--- src/rtl/rx_frame_assembler_if.sv ---
// Receive-side byte stream in, framed operand word out.
// The M parameter must match the M of the rx_frame_assembler that uses this interface.
interface rx_frame_assembler_if #(parameter int M = 8);
  logic [7:0]   RxData;
  logic         RxDone;
  logic         FrameAck;
  logic [M-1:0] FrameData;
  logic         FrameValid;
  logic         FrameErr;
  logic         Overrun;
  logic         Busy;

  modport master (output RxData, RxDone, FrameAck,
                  input  FrameData, FrameValid, FrameErr, Overrun, Busy);
  modport slave  (input  RxData, RxDone, FrameAck,
                  output FrameData, FrameValid, FrameErr, Overrun, Busy);
endinterface

--- src/rtl/rx_frame_assembler.sv ---
// Hunts for a header byte, gathers NB payload bytes LSB-first, verifies an XOR
// checksum byte and holds the resulting M-bit word until it is acknowledged.
module rx_frame_assembler #(
  parameter int          M       = 8,
  parameter logic [7:0]  HDR     = 8'hA5,
  parameter int          TIMEOUT = 40000
) (
  input logic              Clk,
  input logic              Rst_n,
  rx_frame_assembler_if.slave rx
);
  localparam int NB = (M + 7) / 8;
  localparam int SW = NB * 8;
  localparam int IW = $clog2(NB + 1);
  localparam int TW = $clog2(TIMEOUT);

  localparam logic [1:0] IDLE    = 2'd0;
  localparam logic [1:0] PAYLOAD = 2'd1;
  localparam logic [1:0] CHECK   = 2'd2;
  localparam logic [1:0] HOLD    = 2'd3;

  logic [1:0]    state, stateNxt;
  logic [IW-1:0] idx;
  logic [7:0]    acc;
  logic [TW-1:0] timer;
  logic [SW-1:0] shadow;
  logic          inFrame, expire, sumOk, errNxt;

  assign inFrame = (state == PAYLOAD) || (state == CHECK);
  assign expire  = (timer == TW'(TIMEOUT - 1));
  assign sumOk   = (rx.RxData == acc);
  // A byte arriving on the expiry cycle takes priority over the timeout.
  assign errNxt  = (state == CHECK && rx.RxDone && !sumOk) ||
                   (inFrame && !rx.RxDone && expire);

  always_comb begin
    stateNxt = state;
    case (state)
      IDLE:    if (rx.RxDone && rx.RxData == HDR) stateNxt = PAYLOAD;
      PAYLOAD: begin
        if (rx.RxDone) begin
          if (idx == IW'(NB - 1)) stateNxt = CHECK;
        end else if (expire) begin
          stateNxt = IDLE;
        end
      end
      CHECK: begin
        if (rx.RxDone)   stateNxt = sumOk ? HOLD : IDLE;
        else if (expire) stateNxt = IDLE;
      end
      default: if (rx.FrameAck) stateNxt = IDLE;
    endcase
  end

  always_ff @(posedge Clk or negedge Rst_n) begin
    if (!Rst_n) begin
      state         <= IDLE;
      idx           <= '0;
      acc           <= '0;
      timer         <= '0;
      shadow        <= '0;
      rx.FrameData  <= '0;
      rx.FrameValid <= 1'b0;
      rx.FrameErr   <= 1'b0;
      rx.Overrun    <= 1'b0;
      rx.Busy       <= 1'b0;
    end else begin
      state         <= stateNxt;
      rx.FrameValid <= (stateNxt == HOLD);
      rx.Busy       <= (stateNxt == PAYLOAD) || (stateNxt == CHECK);
      rx.FrameErr   <= errNxt;
      rx.Overrun    <= (state == HOLD) && rx.RxDone;

      if (state == IDLE && rx.RxDone && rx.RxData == HDR) begin
        idx   <= '0;
        acc   <= '0;
        timer <= '0;
      end else if (inFrame) begin
        if (rx.RxDone) timer <= '0;
        else if (!expire) timer <= timer + TW'(1);
      end

      if (state == PAYLOAD && rx.RxDone) begin
        // Upper bits of a partial last byte still feed the checksum.
        acc <= acc ^ rx.RxData;
        idx <= idx + IW'(1);
        for (int k = 0; k < NB; k++)
          if (idx == IW'(k)) shadow[8*k +: 8] <= rx.RxData;
      end

      if (state == CHECK && rx.RxDone && sumOk) rx.FrameData <= shadow[M-1:0];
    end
  end
endmodule

--- src/flat_wrapper.sv ---
// flat-port wrapper written by rule: the top's interface ports become plain ports
module rx_frame_assembler_flat 
#(
  parameter int          M       = 8,
  parameter logic [7:0]  HDR     = 8'hA5,
  parameter int          TIMEOUT = 40000
)
  (Clk, Rst_n, rx_RxData, rx_RxDone, rx_FrameAck, rx_FrameData, rx_FrameValid, rx_FrameErr, rx_Overrun, rx_Busy);
  rx_frame_assembler_if #(.M(M)) rx_i ();
  input logic Clk;
  input logic Rst_n;
  input wire logic [$bits(rx_i.RxData)-1:0] rx_RxData;
  input wire logic [$bits(rx_i.RxDone)-1:0] rx_RxDone;
  input wire logic [$bits(rx_i.FrameAck)-1:0] rx_FrameAck;
  output wire logic [$bits(rx_i.FrameData)-1:0] rx_FrameData;
  output wire logic [$bits(rx_i.FrameValid)-1:0] rx_FrameValid;
  output wire logic [$bits(rx_i.FrameErr)-1:0] rx_FrameErr;
  output wire logic [$bits(rx_i.Overrun)-1:0] rx_Overrun;
  output wire logic [$bits(rx_i.Busy)-1:0] rx_Busy;
  assign rx_i.RxData = rx_RxData;
  assign rx_i.RxDone = rx_RxDone;
  assign rx_i.FrameAck = rx_FrameAck;
  assign rx_FrameData = rx_i.FrameData;
  assign rx_FrameValid = rx_i.FrameValid;
  assign rx_FrameErr = rx_i.FrameErr;
  assign rx_Overrun = rx_i.Overrun;
  assign rx_Busy = rx_i.Busy;
  rx_frame_assembler #(.M(M), .HDR(HDR), .TIMEOUT(TIMEOUT)) u_core (.Clk(Clk), .Rst_n(Rst_n), .rx(rx_i));
endmodule
--- config.mk ---
export PLATFORM = ihp-sg13g2
export DESIGN_NAME = rx_frame_assembler_flat
export DESIGN_NICKNAME = d
export VERILOG_FILES = /design/src/rtl/rx_frame_assembler_if.sv /design/src/rtl/rx_frame_assembler.sv /design/src/flat_wrapper.sv
export SDC_FILE = /design/constraint.sdc
export NUM_CORES = 1
export LEC_CHECK = 0
export BUFFER_PORTS_ARGS = -buffer_cell sg13g2_buf_4
export CAP_MARGIN = 20
export CORE_AREA = 24 24 112 115
export DETAILED_ROUTE_END_ITERATION = 6
export DIE_AREA = 0 0 136 139
export GPL_TIMING_DRIVEN = 1
export PLACE_DENSITY = 0.81
export SLEW_MARGIN = 20
export SYNTH_ARGS = -nofsm -noshare
export SYNTH_HDL_FRONTEND = slang
export SYNTH_SLANG_ARGS = --single-unit
--- constraint.sdc ---
create_clock -name Clk -period 3.7 [get_ports Clk]
set_clock_uncertainty 0.05 [all_clocks]
set_input_delay 0.74 -clock Clk [delete_from_list [all_inputs] [get_ports Clk]]
set_output_delay 0.74 -clock Clk [all_outputs]
set_load 0.05 [all_outputs]
==> metrics, run 1 <==
outcome finished, final reports clean; reg-to-reg startpoint u_core.acc[5]; Post-synth top cells dfrbpq_1 (47), nand2b_1 (27), nand2_1 (20); Rows 23; fin crit share between 50 and 60%; Post-Syn Area 4511 µm²; GPL Wtd Cong 0.4576; relative slew slack 77.40%; largest net degree at the start of global routing 9; reg2reg path depth 6; CTS resizes 0; Reg2Reg Setup Slack 2.05 ns; Fmax achieved 0.4968 GHz; HP Start u_core.rx.FrameData[2]; Post-CTS Setup Inserts 0; layout cell share with drive strength beyond 1 12.16%; Remaining DRCs 0; Yosys reg bits 47; Distinct cells, synth 31; NumNets Final slightly above 300; count leader, synth dfrbpq_1; CTS max path bufs 2; # diodes 0; hold_buf cts 0; CP Capture Type flop; Post-Syn Instances roughly 250; RSZ-0062 raised after global routing false; Initial DRT Pass Iterations 4; IO Pins 24; leakage power 0.1880 µW; CTS sink cnt 47; clock root cell buf_4; antenna viol nets, final 0; DR WL/cell ~23 µm; Yosys top cell by area dfrbpq_1; Area Overhead vs Synth 11.42%; worst hold path type reg2reg; fillers 396; CP Cell Sequence buf_4, xnor2_1, nand4_1, nor4_1, buf_1, nor4_2, xor2_1; Port Buffers 23; Clock Latency Late Sink 0.23 ns; htree depth 3; CTS tree done; VDD IR max 2.801 mV; Routed Wire Length 6.888 mm; Worst Tran Pin Value 0.5667 ns; die outline area 18900 µm²; # setup viols final 0; Synth area leaders dfrbpq_1 (51%), mux2_1 (6.8%), nand2b_1 (5.4%); clock buffer count from CTS 9; gr usage total 5.306%; Worst EP arrival 2.07 ns; Worst Setup Path Type in2reg; Core ar. 7637 µm²; Via density roughly 6.5; initial antenna violation count 0; Starting Density 59.06%; Tapcell Cnt 0; Hold Path End u_core.rx.FrameData[2]; post-route worst setup slack 1.687 ns; hold depth 1; post-route insts no fill 296; via count roughly 1900; DRT iter0 DRCs 136; # placed instances 286; synth warn 1; Post-DP HPWL 5.287 mm; CP required 3.76 ns; TNS Setup 0 ns; RR Endpoint u_core.rx.Busy; Critical Path Source Type primary input; Worst-path clk slew 0.04 ns; Final min period 2.013 ns; Max FO, Critical Path 5; ys flop type dfrbpq_1; first-pass GRT wire length 11.56 mm; Hold Worst Slack about 0.27 ns; slowest stage delay, CP 0.52 ns; Die Ht 139 µm; vias in the first global route 2010; global route total overflow 0; post-synth top area share ~50%; CP max-delay cell nor4_1; sequential fraction of the synthesis area between 50% and 60%; Mean Syn Cell Area about 18 µm²; Max Cap Violations 0; Synth Net Count 266; Slew Limit Fails 0; worst slack, placed about 1.4 ns; Die X roughly 140 µm; Fin. Hold Viols 0; pwr/cell area ~230 nW/µm²; max-fanout violation count 0
## layout by cell type (no fill, tap or decap)
cell type,netlist,final
nor2b_1,13,13
a22oi_1,8,8
and3_1,1,1
dfrbpq_1,47,47
a21o_1,12,12
nor2_2,1,1
nor4_1,6,6
nand2_1,20,20
nor2_1,6,6
mux2_1,17,17
nor3_2,1,1
and4_1,1,1
buf_1,4,18
nand2b_1,27,27
or4_1,9,9
a221oi_1,1,1
a21oi_1,15,15
nand3_1,9,9
buf_4,2,32
and2_1,4,4
or2_1,3,3
inv_1,6,7
xor2_1,1,1
nor3_1,3,3
nor4_2,2,2
nand3b_1,1,1
xnor2_1,8,8
nand4_1,8,8
o21ai_1,13,13
or3_1,2,2
## worst max path at each step
stage | startpoint | to | slack [ns] | cells after the start
6_report | rx_RxData[1] | u_core.rx.Busy | 1.69 | 7
5_1_grt | rx_RxData[7] | u_core.rx.Busy | 1.56 | 7
4_1_cts | rx_RxData[5] | u_core.rx.Busy | 1.68 | 7
3_5_place_dp | rx_RxData[5] | u_core.rx.Busy | 1.44 | 7
3_3_place_gp | rx_RxData[5] | u_core.rx.Busy | 1.46 | 7
2_1_floorplan | rx_RxData[1] | u_core.timer[4] | 2.00 | 7
## power breakdown
part / total [µW] / internal, µW / switching (µW)
clock network: 198 / 90.2 / 107
logic: 148 / 77.1 / 71.0
registers: 797 / 757 / 39.6
## kinds of logic (layout without fill, tap and decap cells)
logic type | after synthesis | in the layout | synth area share [%]
xor+xnor | 9 | 9 | 2.896
compound gates | 49 | 49 | 11.26
flops | 47 | 47 | 51.05
mux | 17 | 17 | 6.839
simple gates | 117 | 117 | 25.34
buf+inv | 15 | 57 | 2.615
## worst max-delay path, delay by kind of cell
family / cells / cell delay, ns
xor gates and xnor gates: 2 / 0.21
and+or+nand+nor: 3 / 0.79
buffers and inverters: 2 / 0.33
## metal layers
layer | global-route usage, % | vias up | routed length (µm)
Metal1 | - | 1032 | -
Metal2 | 12.99 | 858 | 3627
Metal3 | 8.637 | 21 | 3206
Metal4 | 0 | 2 | 52
Metal5 | 0 | - | 1
## layout make-up
cell class                      count  area, µm²  share of cell area (%)
Clock inverter                      1      5.443                  0.1083
Multi-Input combinational cell    192       2090                   41.59
Clock buffer                        9      130.6                   2.599
Inverter                            6      32.66                  0.6498
Timing Repair Buffer               41      464.5                   9.242
Sequential cell                    47       2302                   45.81
## state kept, by name, indices dropped and copies added (netlist names)
signal / cells
u_core.acc: 8
u_core.idx: 1
u_core.rx.Busy: 1
u_core.rx.FrameData: 8
u_core.rx.FrameErr: 1
u_core.rx.FrameValid: 1
u_core.rx.Overrun: 1
u_core.shadow: 8
u_core.state: 2
u_core.timer: 16
## through the flow
| step | util [%] | total power [µW] | area [µm²] |
|---|---|---|---|
| after floorplan | - | 910.1 | 4511 |
| after global placement | 64.03 | 946.0 | 4890 |
| after detailed placement | 64.03 | 951.2 | 4890 |
| after CTS | 65.81 | 1148 | 5026 |
| after global routing | 65.81 | 1190 | 5026 |
| final | 65.81 | 1143 | 5026 |
No activity file was read; power rests on OpenSTA's default activity.
==> run 2: changes to the inputs <==
--- a/config.mk
+++ b/config.mk
@@ -7,11 +7,11 @@
 export LEC_CHECK = 0
 export BUFFER_PORTS_ARGS = -buffer_cell sg13g2_buf_4
 export CAP_MARGIN = 20
-export CORE_AREA = 24 24 112 115
+export CORE_AREA = 24 24 113 116
 export DETAILED_ROUTE_END_ITERATION = 6
-export DIE_AREA = 0 0 136 139
+export DIE_AREA = 0 0 137 140
 export GPL_TIMING_DRIVEN = 1
-export PLACE_DENSITY = 0.81
+export PLACE_DENSITY = 0.79
 export SLEW_MARGIN = 20
 export SYNTH_ARGS = -nofsm -noshare
 export SYNTH_HDL_FRONTEND = slang
==> constraint.sdc (replaced) <==
create_clock -name Clk -period 2.05 [get_ports Clk]
set_clock_uncertainty 0.05 [all_clocks]
set_input_delay 0.41 -clock Clk [delete_from_list [all_inputs] [get_ports Clk]]
set_output_delay 0.41 -clock Clk [all_outputs]
set_load 0.05 [all_outputs]
==> run 2 against run 1 <==
- worst hold slack worse by 0.0075 ns
- clock power is 80% higher
- highest routed layer unchanged
- combinational power up 83%
- total power rose by 81%
==> metrics, run 2 (same netlist as run 1, synthesis figures left out) <==
Slew Limit Fails 0 (unchanged); WL Metal3 3.393 mm (+5.8%); Die Ht 140 µm (+0.72%); Rows 23 (unchanged); Max Cap Violations 0 (unchanged); DR WL/cell 24.87 µm (+6.9%); max-fanout violation count 0 (unchanged); DRT iter0 DRCs 141 (+3.7%); VDD IR max 5.787 mV (+110%); layout cell share with drive strength beyond 1 12.00% (-0.16 points); CP required 2.10 ns (-1.66 ns); Routed Wire Length 7.461 mm (+8.3%); Most flops, register u_core.timer; first-pass GRT wire length 12.12 mm (+4.8%); Via density 6.483 (+0.32%); TNS Setup 0 ns (unchanged); slowest stage delay, CP 0.41 ns (-0.11 ns); NumNets Final 313 (+1.3%); pwr/cell area 409.8 nW/µm² (+80%); area of the multi-input gates 2090 µm² (unchanged); CP max-delay cell nand4_1; most frequent cells in the layout dfrbpq_1 (47), buf_4 (32), nand2b_1 (27); Fin. Hold Viols 0 (unchanged); number of flip-flops under the largest register name 16 (unchanged); CP Cell Sequence nand4_1, nor3_2, a221oi_1, nor4_2, xor2_1; Post-DP HPWL 5.638 mm (+6.6%); clock root cell buf_4; CP Buf/Inv Count 0 (-2); initial antenna violation count 0 (unchanged); hold_buf cts 0 (unchanged); Core ar. 7720 µm² (+1.1%); Die X 137 µm (+0.74%); gr usage total 5.485% (+0.18 points); clock buffer count from CTS 9 (unchanged); Top Family by Delay on Critical Path simple AND/OR/NAND/NOR gates; Worst EP arrival 1.57 ns (-0.50 ns); outcome finished, final reports clean; Starting Density 58.43% (-0.64 points); # diodes 0 (unchanged); die outline area 19180 µm² (+1.5%); Tapcell Cnt 0 (unchanged); Initial DRT Pass Iterations 4 (unchanged); Worst Setup Path Type reg2reg; Post-CTS Setup Inserts 0 (unchanged); Worst-path clk slew 0.04 ns (about the same); post-route worst setup slack 0.5336 ns (-1.153 ns); vias in the first global route 1932 (-3.9%); CTS sink cnt 47 (unchanged); Final min period 1.516 ns; Port Buffers 23 (unchanged); CTS tree done; GPL Wtd Cong 0.4619 (+0.94%); CTS resizes 0 (unchanged); via count 1945 (+1.7%); Area Overhead vs Synth 12.07%; wire length on Metal2 3.961 mm (+9.2%); # setup viols final 0 (unchanged); fin crit share 73.97%; DR WL Metal4 91 µm (+75%); antenna viol nets, final 0 (unchanged); IO Pins 24 (unchanged); Critical Path Source Type flop; Remaining DRCs 0 (unchanged); relative slew slack 82.53% (+5.1 points); CP Capture Type flop; Max FO, Critical Path 8 (+3); leakage power 0.1971 µW (+4.9%); storage element area 2302 µm² (unchanged); Worst Tran Pin Value 0.4381 ns (-0.1286 ns); fillers 379 (-4.3%); htree depth 3 (unchanged); largest net degree at the start of global routing 9 (unchanged); most common cell after layout, fill and taps aside dfrbpq_1; RSZ-0062 raised after global routing false; CTS max path bufs 2 (unchanged); global route total overflow 0 (unchanged); worst hold path type reg2reg; Fmax achieved 0.6594 GHz; Clock Latency Late Sink 0.23 ns (about the same); worst slack, placed 0.4059 ns (-1.033 ns)
==> run 2: cell type report <==
class                   count  share of cell area [%]
inverters                   6                  0.6461
flip-flops and latches     47                   45.55
clock buffers               9                   2.584
clock inverters             1                  0.1077
multi-input cells         192                   41.35
repair buffers             45                   9.763
==> run 2: path summary, 6_finish.rpt <==
| path | slack, ns | to | startpoint | cells past startpoint |
|---|---|---|---|---|
| setup / recovery | 0.53 | u_core.rx.Busy | u_core.timer[2] | 5 |
| hold / removal | 0.26 | u_core.rx.Overrun | u_core.state[1] | 1 |
| setup reg to reg | 0.53 | u_core.rx.Busy | u_core.timer[2] | 5 |
| hold reg to reg | 0.26 | u_core.rx.Overrun | u_core.state[1] | 1 |
| max in group asynchronous | 1.11 | u_core.acc[3] | Rst_n | 3 |
| min in group asynchronous | 0.33 | u_core.timer[10] | Rst_n | 1 |
==> run 2: power breakdown <==
part	total [µW]	internal (µW)	switching (µW)
Sequential	1440	1370	76.9
Combinational	271	140	131
Clock	356	163	193
==> run 2: metrics by stage <==
stage	area, µm²	hold WS (ns)	utilization [%]	instances	power, µW
detailed placement	4919	0.2476	63.71	290	1727
global route	5055	0.2773	65.48	300	2167
global placement	4919	0.2386	63.71	290	1713
finish	5055	0.2634	65.48	300	2072
floorplan	4511	0.2400	-	254	1643
CTS	5055	0.2602	65.48	300	2082
==> run 2: layer usage <==
layer   share of wire (%)  vias to the layer above  global-route usage, %
Metal5               0.19                        -                      0
Metal4                1.2                        2                      0
Metal3                 45                       24                  8.864
Metal2                 53                      879                  13.65
Metal1                  -                     1040                      -
==> run 3: changes to the inputs <==
--- a/config.mk
+++ b/config.mk
@@ -5,11 +5,12 @@
 export SDC_FILE = /design/constraint.sdc
 export NUM_CORES = 1
 export LEC_CHECK = 0
+export ABC_AREA = 1
 export BUFFER_PORTS_ARGS = -buffer_cell sg13g2_buf_4
 export CAP_MARGIN = 20
-export CORE_AREA = 24 24 113 116
+export CORE_AREA = 24 24 109 112
 export DETAILED_ROUTE_END_ITERATION = 6
-export DIE_AREA = 0 0 137 140
+export DIE_AREA = 0 0 133 136
 export GPL_TIMING_DRIVEN = 1
 export PLACE_DENSITY = 0.79
 export SLEW_MARGIN = 20
==> constraint.sdc (replaced) <==
create_clock -name Clk -period 1.6 [get_ports Clk]
set_clock_uncertainty 0.05 [all_clocks]
set_input_delay 0.32 -clock Clk [delete_from_list [all_inputs] [get_ports Clk]]
set_output_delay 0.32 -clock Clk [all_outputs]
set_load 0.05 [all_outputs]
==> run 3 against run 2 <==
- sequential share of layout area rose by 4.1 points
- first-iteration DRC count fell by 18%
- largest power group unchanged
- total power rose by 27%
- core utilization rose by 0.14 points
- sequential cell count did not move
- synthesized cell count fell by 4.3%
- critical endpoint is now u_core.timer[3]
- cell count fell by 2.7%
- clock power rose by 26%
- register-to-register slack got worse by 0.33 ns
- cell area fell by 8.3%
==> metrics, run 3 <==
outcome finished, final reports clean; Cell Area, Placed 4500 µm² (-8.5%); CP most frequent cell nand3_1; Distinct cells, synth 24 (-23%); most common cell after layout, fill and taps aside dfrbpq_1; Die X 133 µm (-2.9%); Worst Setup Path Type reg2reg; most frequent cells in the layout dfrbpq_1 (47), nand2_1 (39), buf_4 (32); Routed Wire Length 6.445 mm (-14%); DR WL/cell 22.07 µm (-11%); Starting Density 57.24% (-1.2 points); GPL Wtd Cong 0.4853 (+5.1%); post-synth top area share 56.93% (+5.9 points); CP Capture Type flop; Tapcell Cnt 0 (unchanged); Fmax achieved 0.7160 GHz (+8.6%); htree depth 3 (unchanged); CP Cell Sequence nand3_1, nor3_2, nand3_1, nand2_2, buf_1, nor2_2, o21ai_1, nor2b_1; via count 1703 (-12%); Worst-path clk slew 0.04 ns (about the same); RSZ-0062 raised after global routing false; Mean Syn Cell Area 16.64 µm² (-6.3%); worst hold path type in2reg; storage element area 2302 µm² (unchanged); NumNets Final 305 (-2.6%); first-pass GRT wire length 10.43 mm (-14%); initial antenna violation count 0 (unchanged); Slew Limit Fails 0 (unchanged); CP required 1.66 ns (-0.44 ns); hold_buf cts 0 (unchanged); slowest stage delay, CP 0.21 ns (-0.20 ns); Max FO, Critical Path 8 (unchanged); Fin. Hold Viols 0 (unchanged); Remaining DRCs 0 (unchanged); layout cell share with drive strength beyond 1 18.15% (+6.2 points); Post-CTS Setup Inserts 0 (unchanged); Rows 22 (-4.3%); Post-Syn Area 4044 µm² (-10%); fillers 345 (-9.0%); count leader, synth dfrbpq_1; Via density 5.832 (-10%); clock root cell buf_4; Final Cell Area 4636 µm² (-8.3%); reg2reg path depth 8 (+3); # setup viols final 0 (unchanged); relative slew slack 91.22% (+8.7 points); IO Pins 24 (unchanged); Max Cap Violations 0 (unchanged); Worst EP arrival 1.46 ns (-0.11 ns); CTS max path bufs 2 (unchanged); CP max-delay cell dfrbpq_1; sequential fraction of the synthesis area 56.93% (+5.9 points); antenna viol nets, final 0 (unchanged); synth warn 1 (unchanged); ys flop type dfrbpq_1; Core ar. 7065 µm² (-8.5%); RR Endpoint u_core.timer[3]; leakage power 0.1782 µW (-9.6%); hold depth 3 (+2); Area Overhead vs Synth 14.63%; largest net degree at the start of global routing 9 (unchanged); Initial DRT Pass Iterations 4 (unchanged); Hold Path End u_core.shadow[6]; Most flops, register u_core.timer; Post-synth top cells dfrbpq_1 (47), nand2_1 (39), nor2_1 (30); number of flip-flops under the largest register name 16 (unchanged); # diodes 0 (unchanged); Post-DP HPWL 5.117 mm (-9.2%); Worst Tran Pin Value 0.2201 ns (-0.2180 ns); Clock Latency Late Sink 0.22 ns (about the same); CTS resizes 0 (unchanged); fin crit share 87.29% (+13 points); Yosys top cell by area dfrbpq_1; DRT iter0 DRCs 115 (-18%); Port Buffers 23 (unchanged); Synth area leaders dfrbpq_1 (57%), nand2_1 (7.0%), nor2_1 (5.4%); die outline area 18090 µm² (-5.7%); CTS sink cnt 47 (unchanged); CTS tree done; global route total overflow 0 (unchanged); pwr/cell area 565.8 nW/µm² (+38%); VDD IR max 5.355 mV (-7.5%); gr usage total 5.221% (-0.26 points); Reg2Reg Setup Slack 0.20 ns (-0.33 ns); TNS Setup 0 ns (unchanged); Critical Path Source Type flop; vias in the first global route 1762 (-8.8%); HP Start rx_RxData[6]; Synth Net Count 255 (-4.1%); Final min period 1.397 ns (-0.1197 ns); Die Ht 136 µm (-2.9%); clock buffer count from CTS 9 (unchanged); max-fanout violation count 0 (unchanged); reg-to-reg startpoint u_core.timer[3]; area of the multi-input gates 1588 µm² (-24%); Yosys reg bits 47 (unchanged); Post-Syn Instances 243 (-4.3%)
-- run 3: cell types whose count changed in the layout (fill, tap and decap cells not counted), moves of 8 or more --
| cell | before | now |
|---|---|---|
| a21o_1 | 12 | 0 |
| nand2_1 | 20 | 39 |
| inv_1 | 7 | 17 |
| nand2b_1 | 27 | 3 |
| nor3_1 | 3 | 14 |
| nand3_1 | 9 | 17 |
| a22oi_1 | 8 | 0 |
| mux2_1 | 17 | 6 |
| nor2_1 | 6 | 30 |
| or4_1 | 9 | 0 |
-- run 3: per-stage QoR --
step                total power (µW)  worst slack, ns  cells  util (%)  hold WS, ns
floorplan                       2096           0.3415    243         -       0.2117
global placement                2188           0.1687    282     63.69       0.2254
detailed placement              2194           0.1126    282     63.69       0.2277
CTS                             2642           0.2301    292     65.61       0.2061
global route                    2729          0.09865    292     65.61       0.2031
finish                          2623           0.2033    292     65.61       0.2195
-- run 3: layout make-up --
type | count | share of cell area (%)
Clock buffer | 9 | 2.818
Clock inverter | 1 | 0.1174
Inverter | 21 | 2.818
Multi-Input combinational cell | 172 | 34.25
Sequential cell | 47 | 49.67
Timing Repair Buffer | 42 | 10.33
-- run 3: worst max-delay path: cells and delay by family (launching register included) --
kind | cells | cell delay (ns)
compound gates | 1 | 0.09
buf+inv | 1 | 0.13
flops | 1 | 0.21
simple gates | 6 | 0.80
-- run 3: metal layers --
layer	global-route usage, %	vias to the layer above	wire length (µm)
Metal1	-	939	-
Metal4	0	0	155
Metal2	13.51	737	3330
Metal3	8.080	27	2959
Metal5	0	-	0
-- run 3: where the power goes --
| part | switching (µW) | internal [µW] |
|---|---|---|
| Sequential | 80.5 | 1840 |
| Combinational | 136 | 118 |
| Clock | 240 | 209 |
| Total | 457 | 2170 |
-- run 3: worst max-delay path by stage --
stage | depth (start not counted) | from | to | slack, ns
6_report | 8 | u_core.timer[3] | u_core.timer[3] | 0.20
5_1_grt | 8 | u_core.timer[3] | u_core.timer[3] | 0.1
4_1_cts | 8 | u_core.timer[3] | u_core.timer[3] | 0.23
3_5_place_dp | 10 | rx_RxData[6] | u_core.timer[10] | 0.11
3_3_place_gp | 10 | rx_RxData[6] | u_core.timer[4] | 0.17
2_1_floorplan | 9 | rx_RxData[6] | u_core.timer[12] | 0.34
-- run 3: logic make-up (layout without fill, tap and decap cells) --
kind of cell / count (synthesis) / after routing / share of synthesized area [%]
buf+inv: 24 / 73 / 3.813
mux: 6 / 6 / 2.692
compound gates: 30 / 30 / 6.729
xor+xnor: 9 / 9 / 3.230
flops: 47 / 47 / 56.93
simple gates: 127 / 127 / 26.60
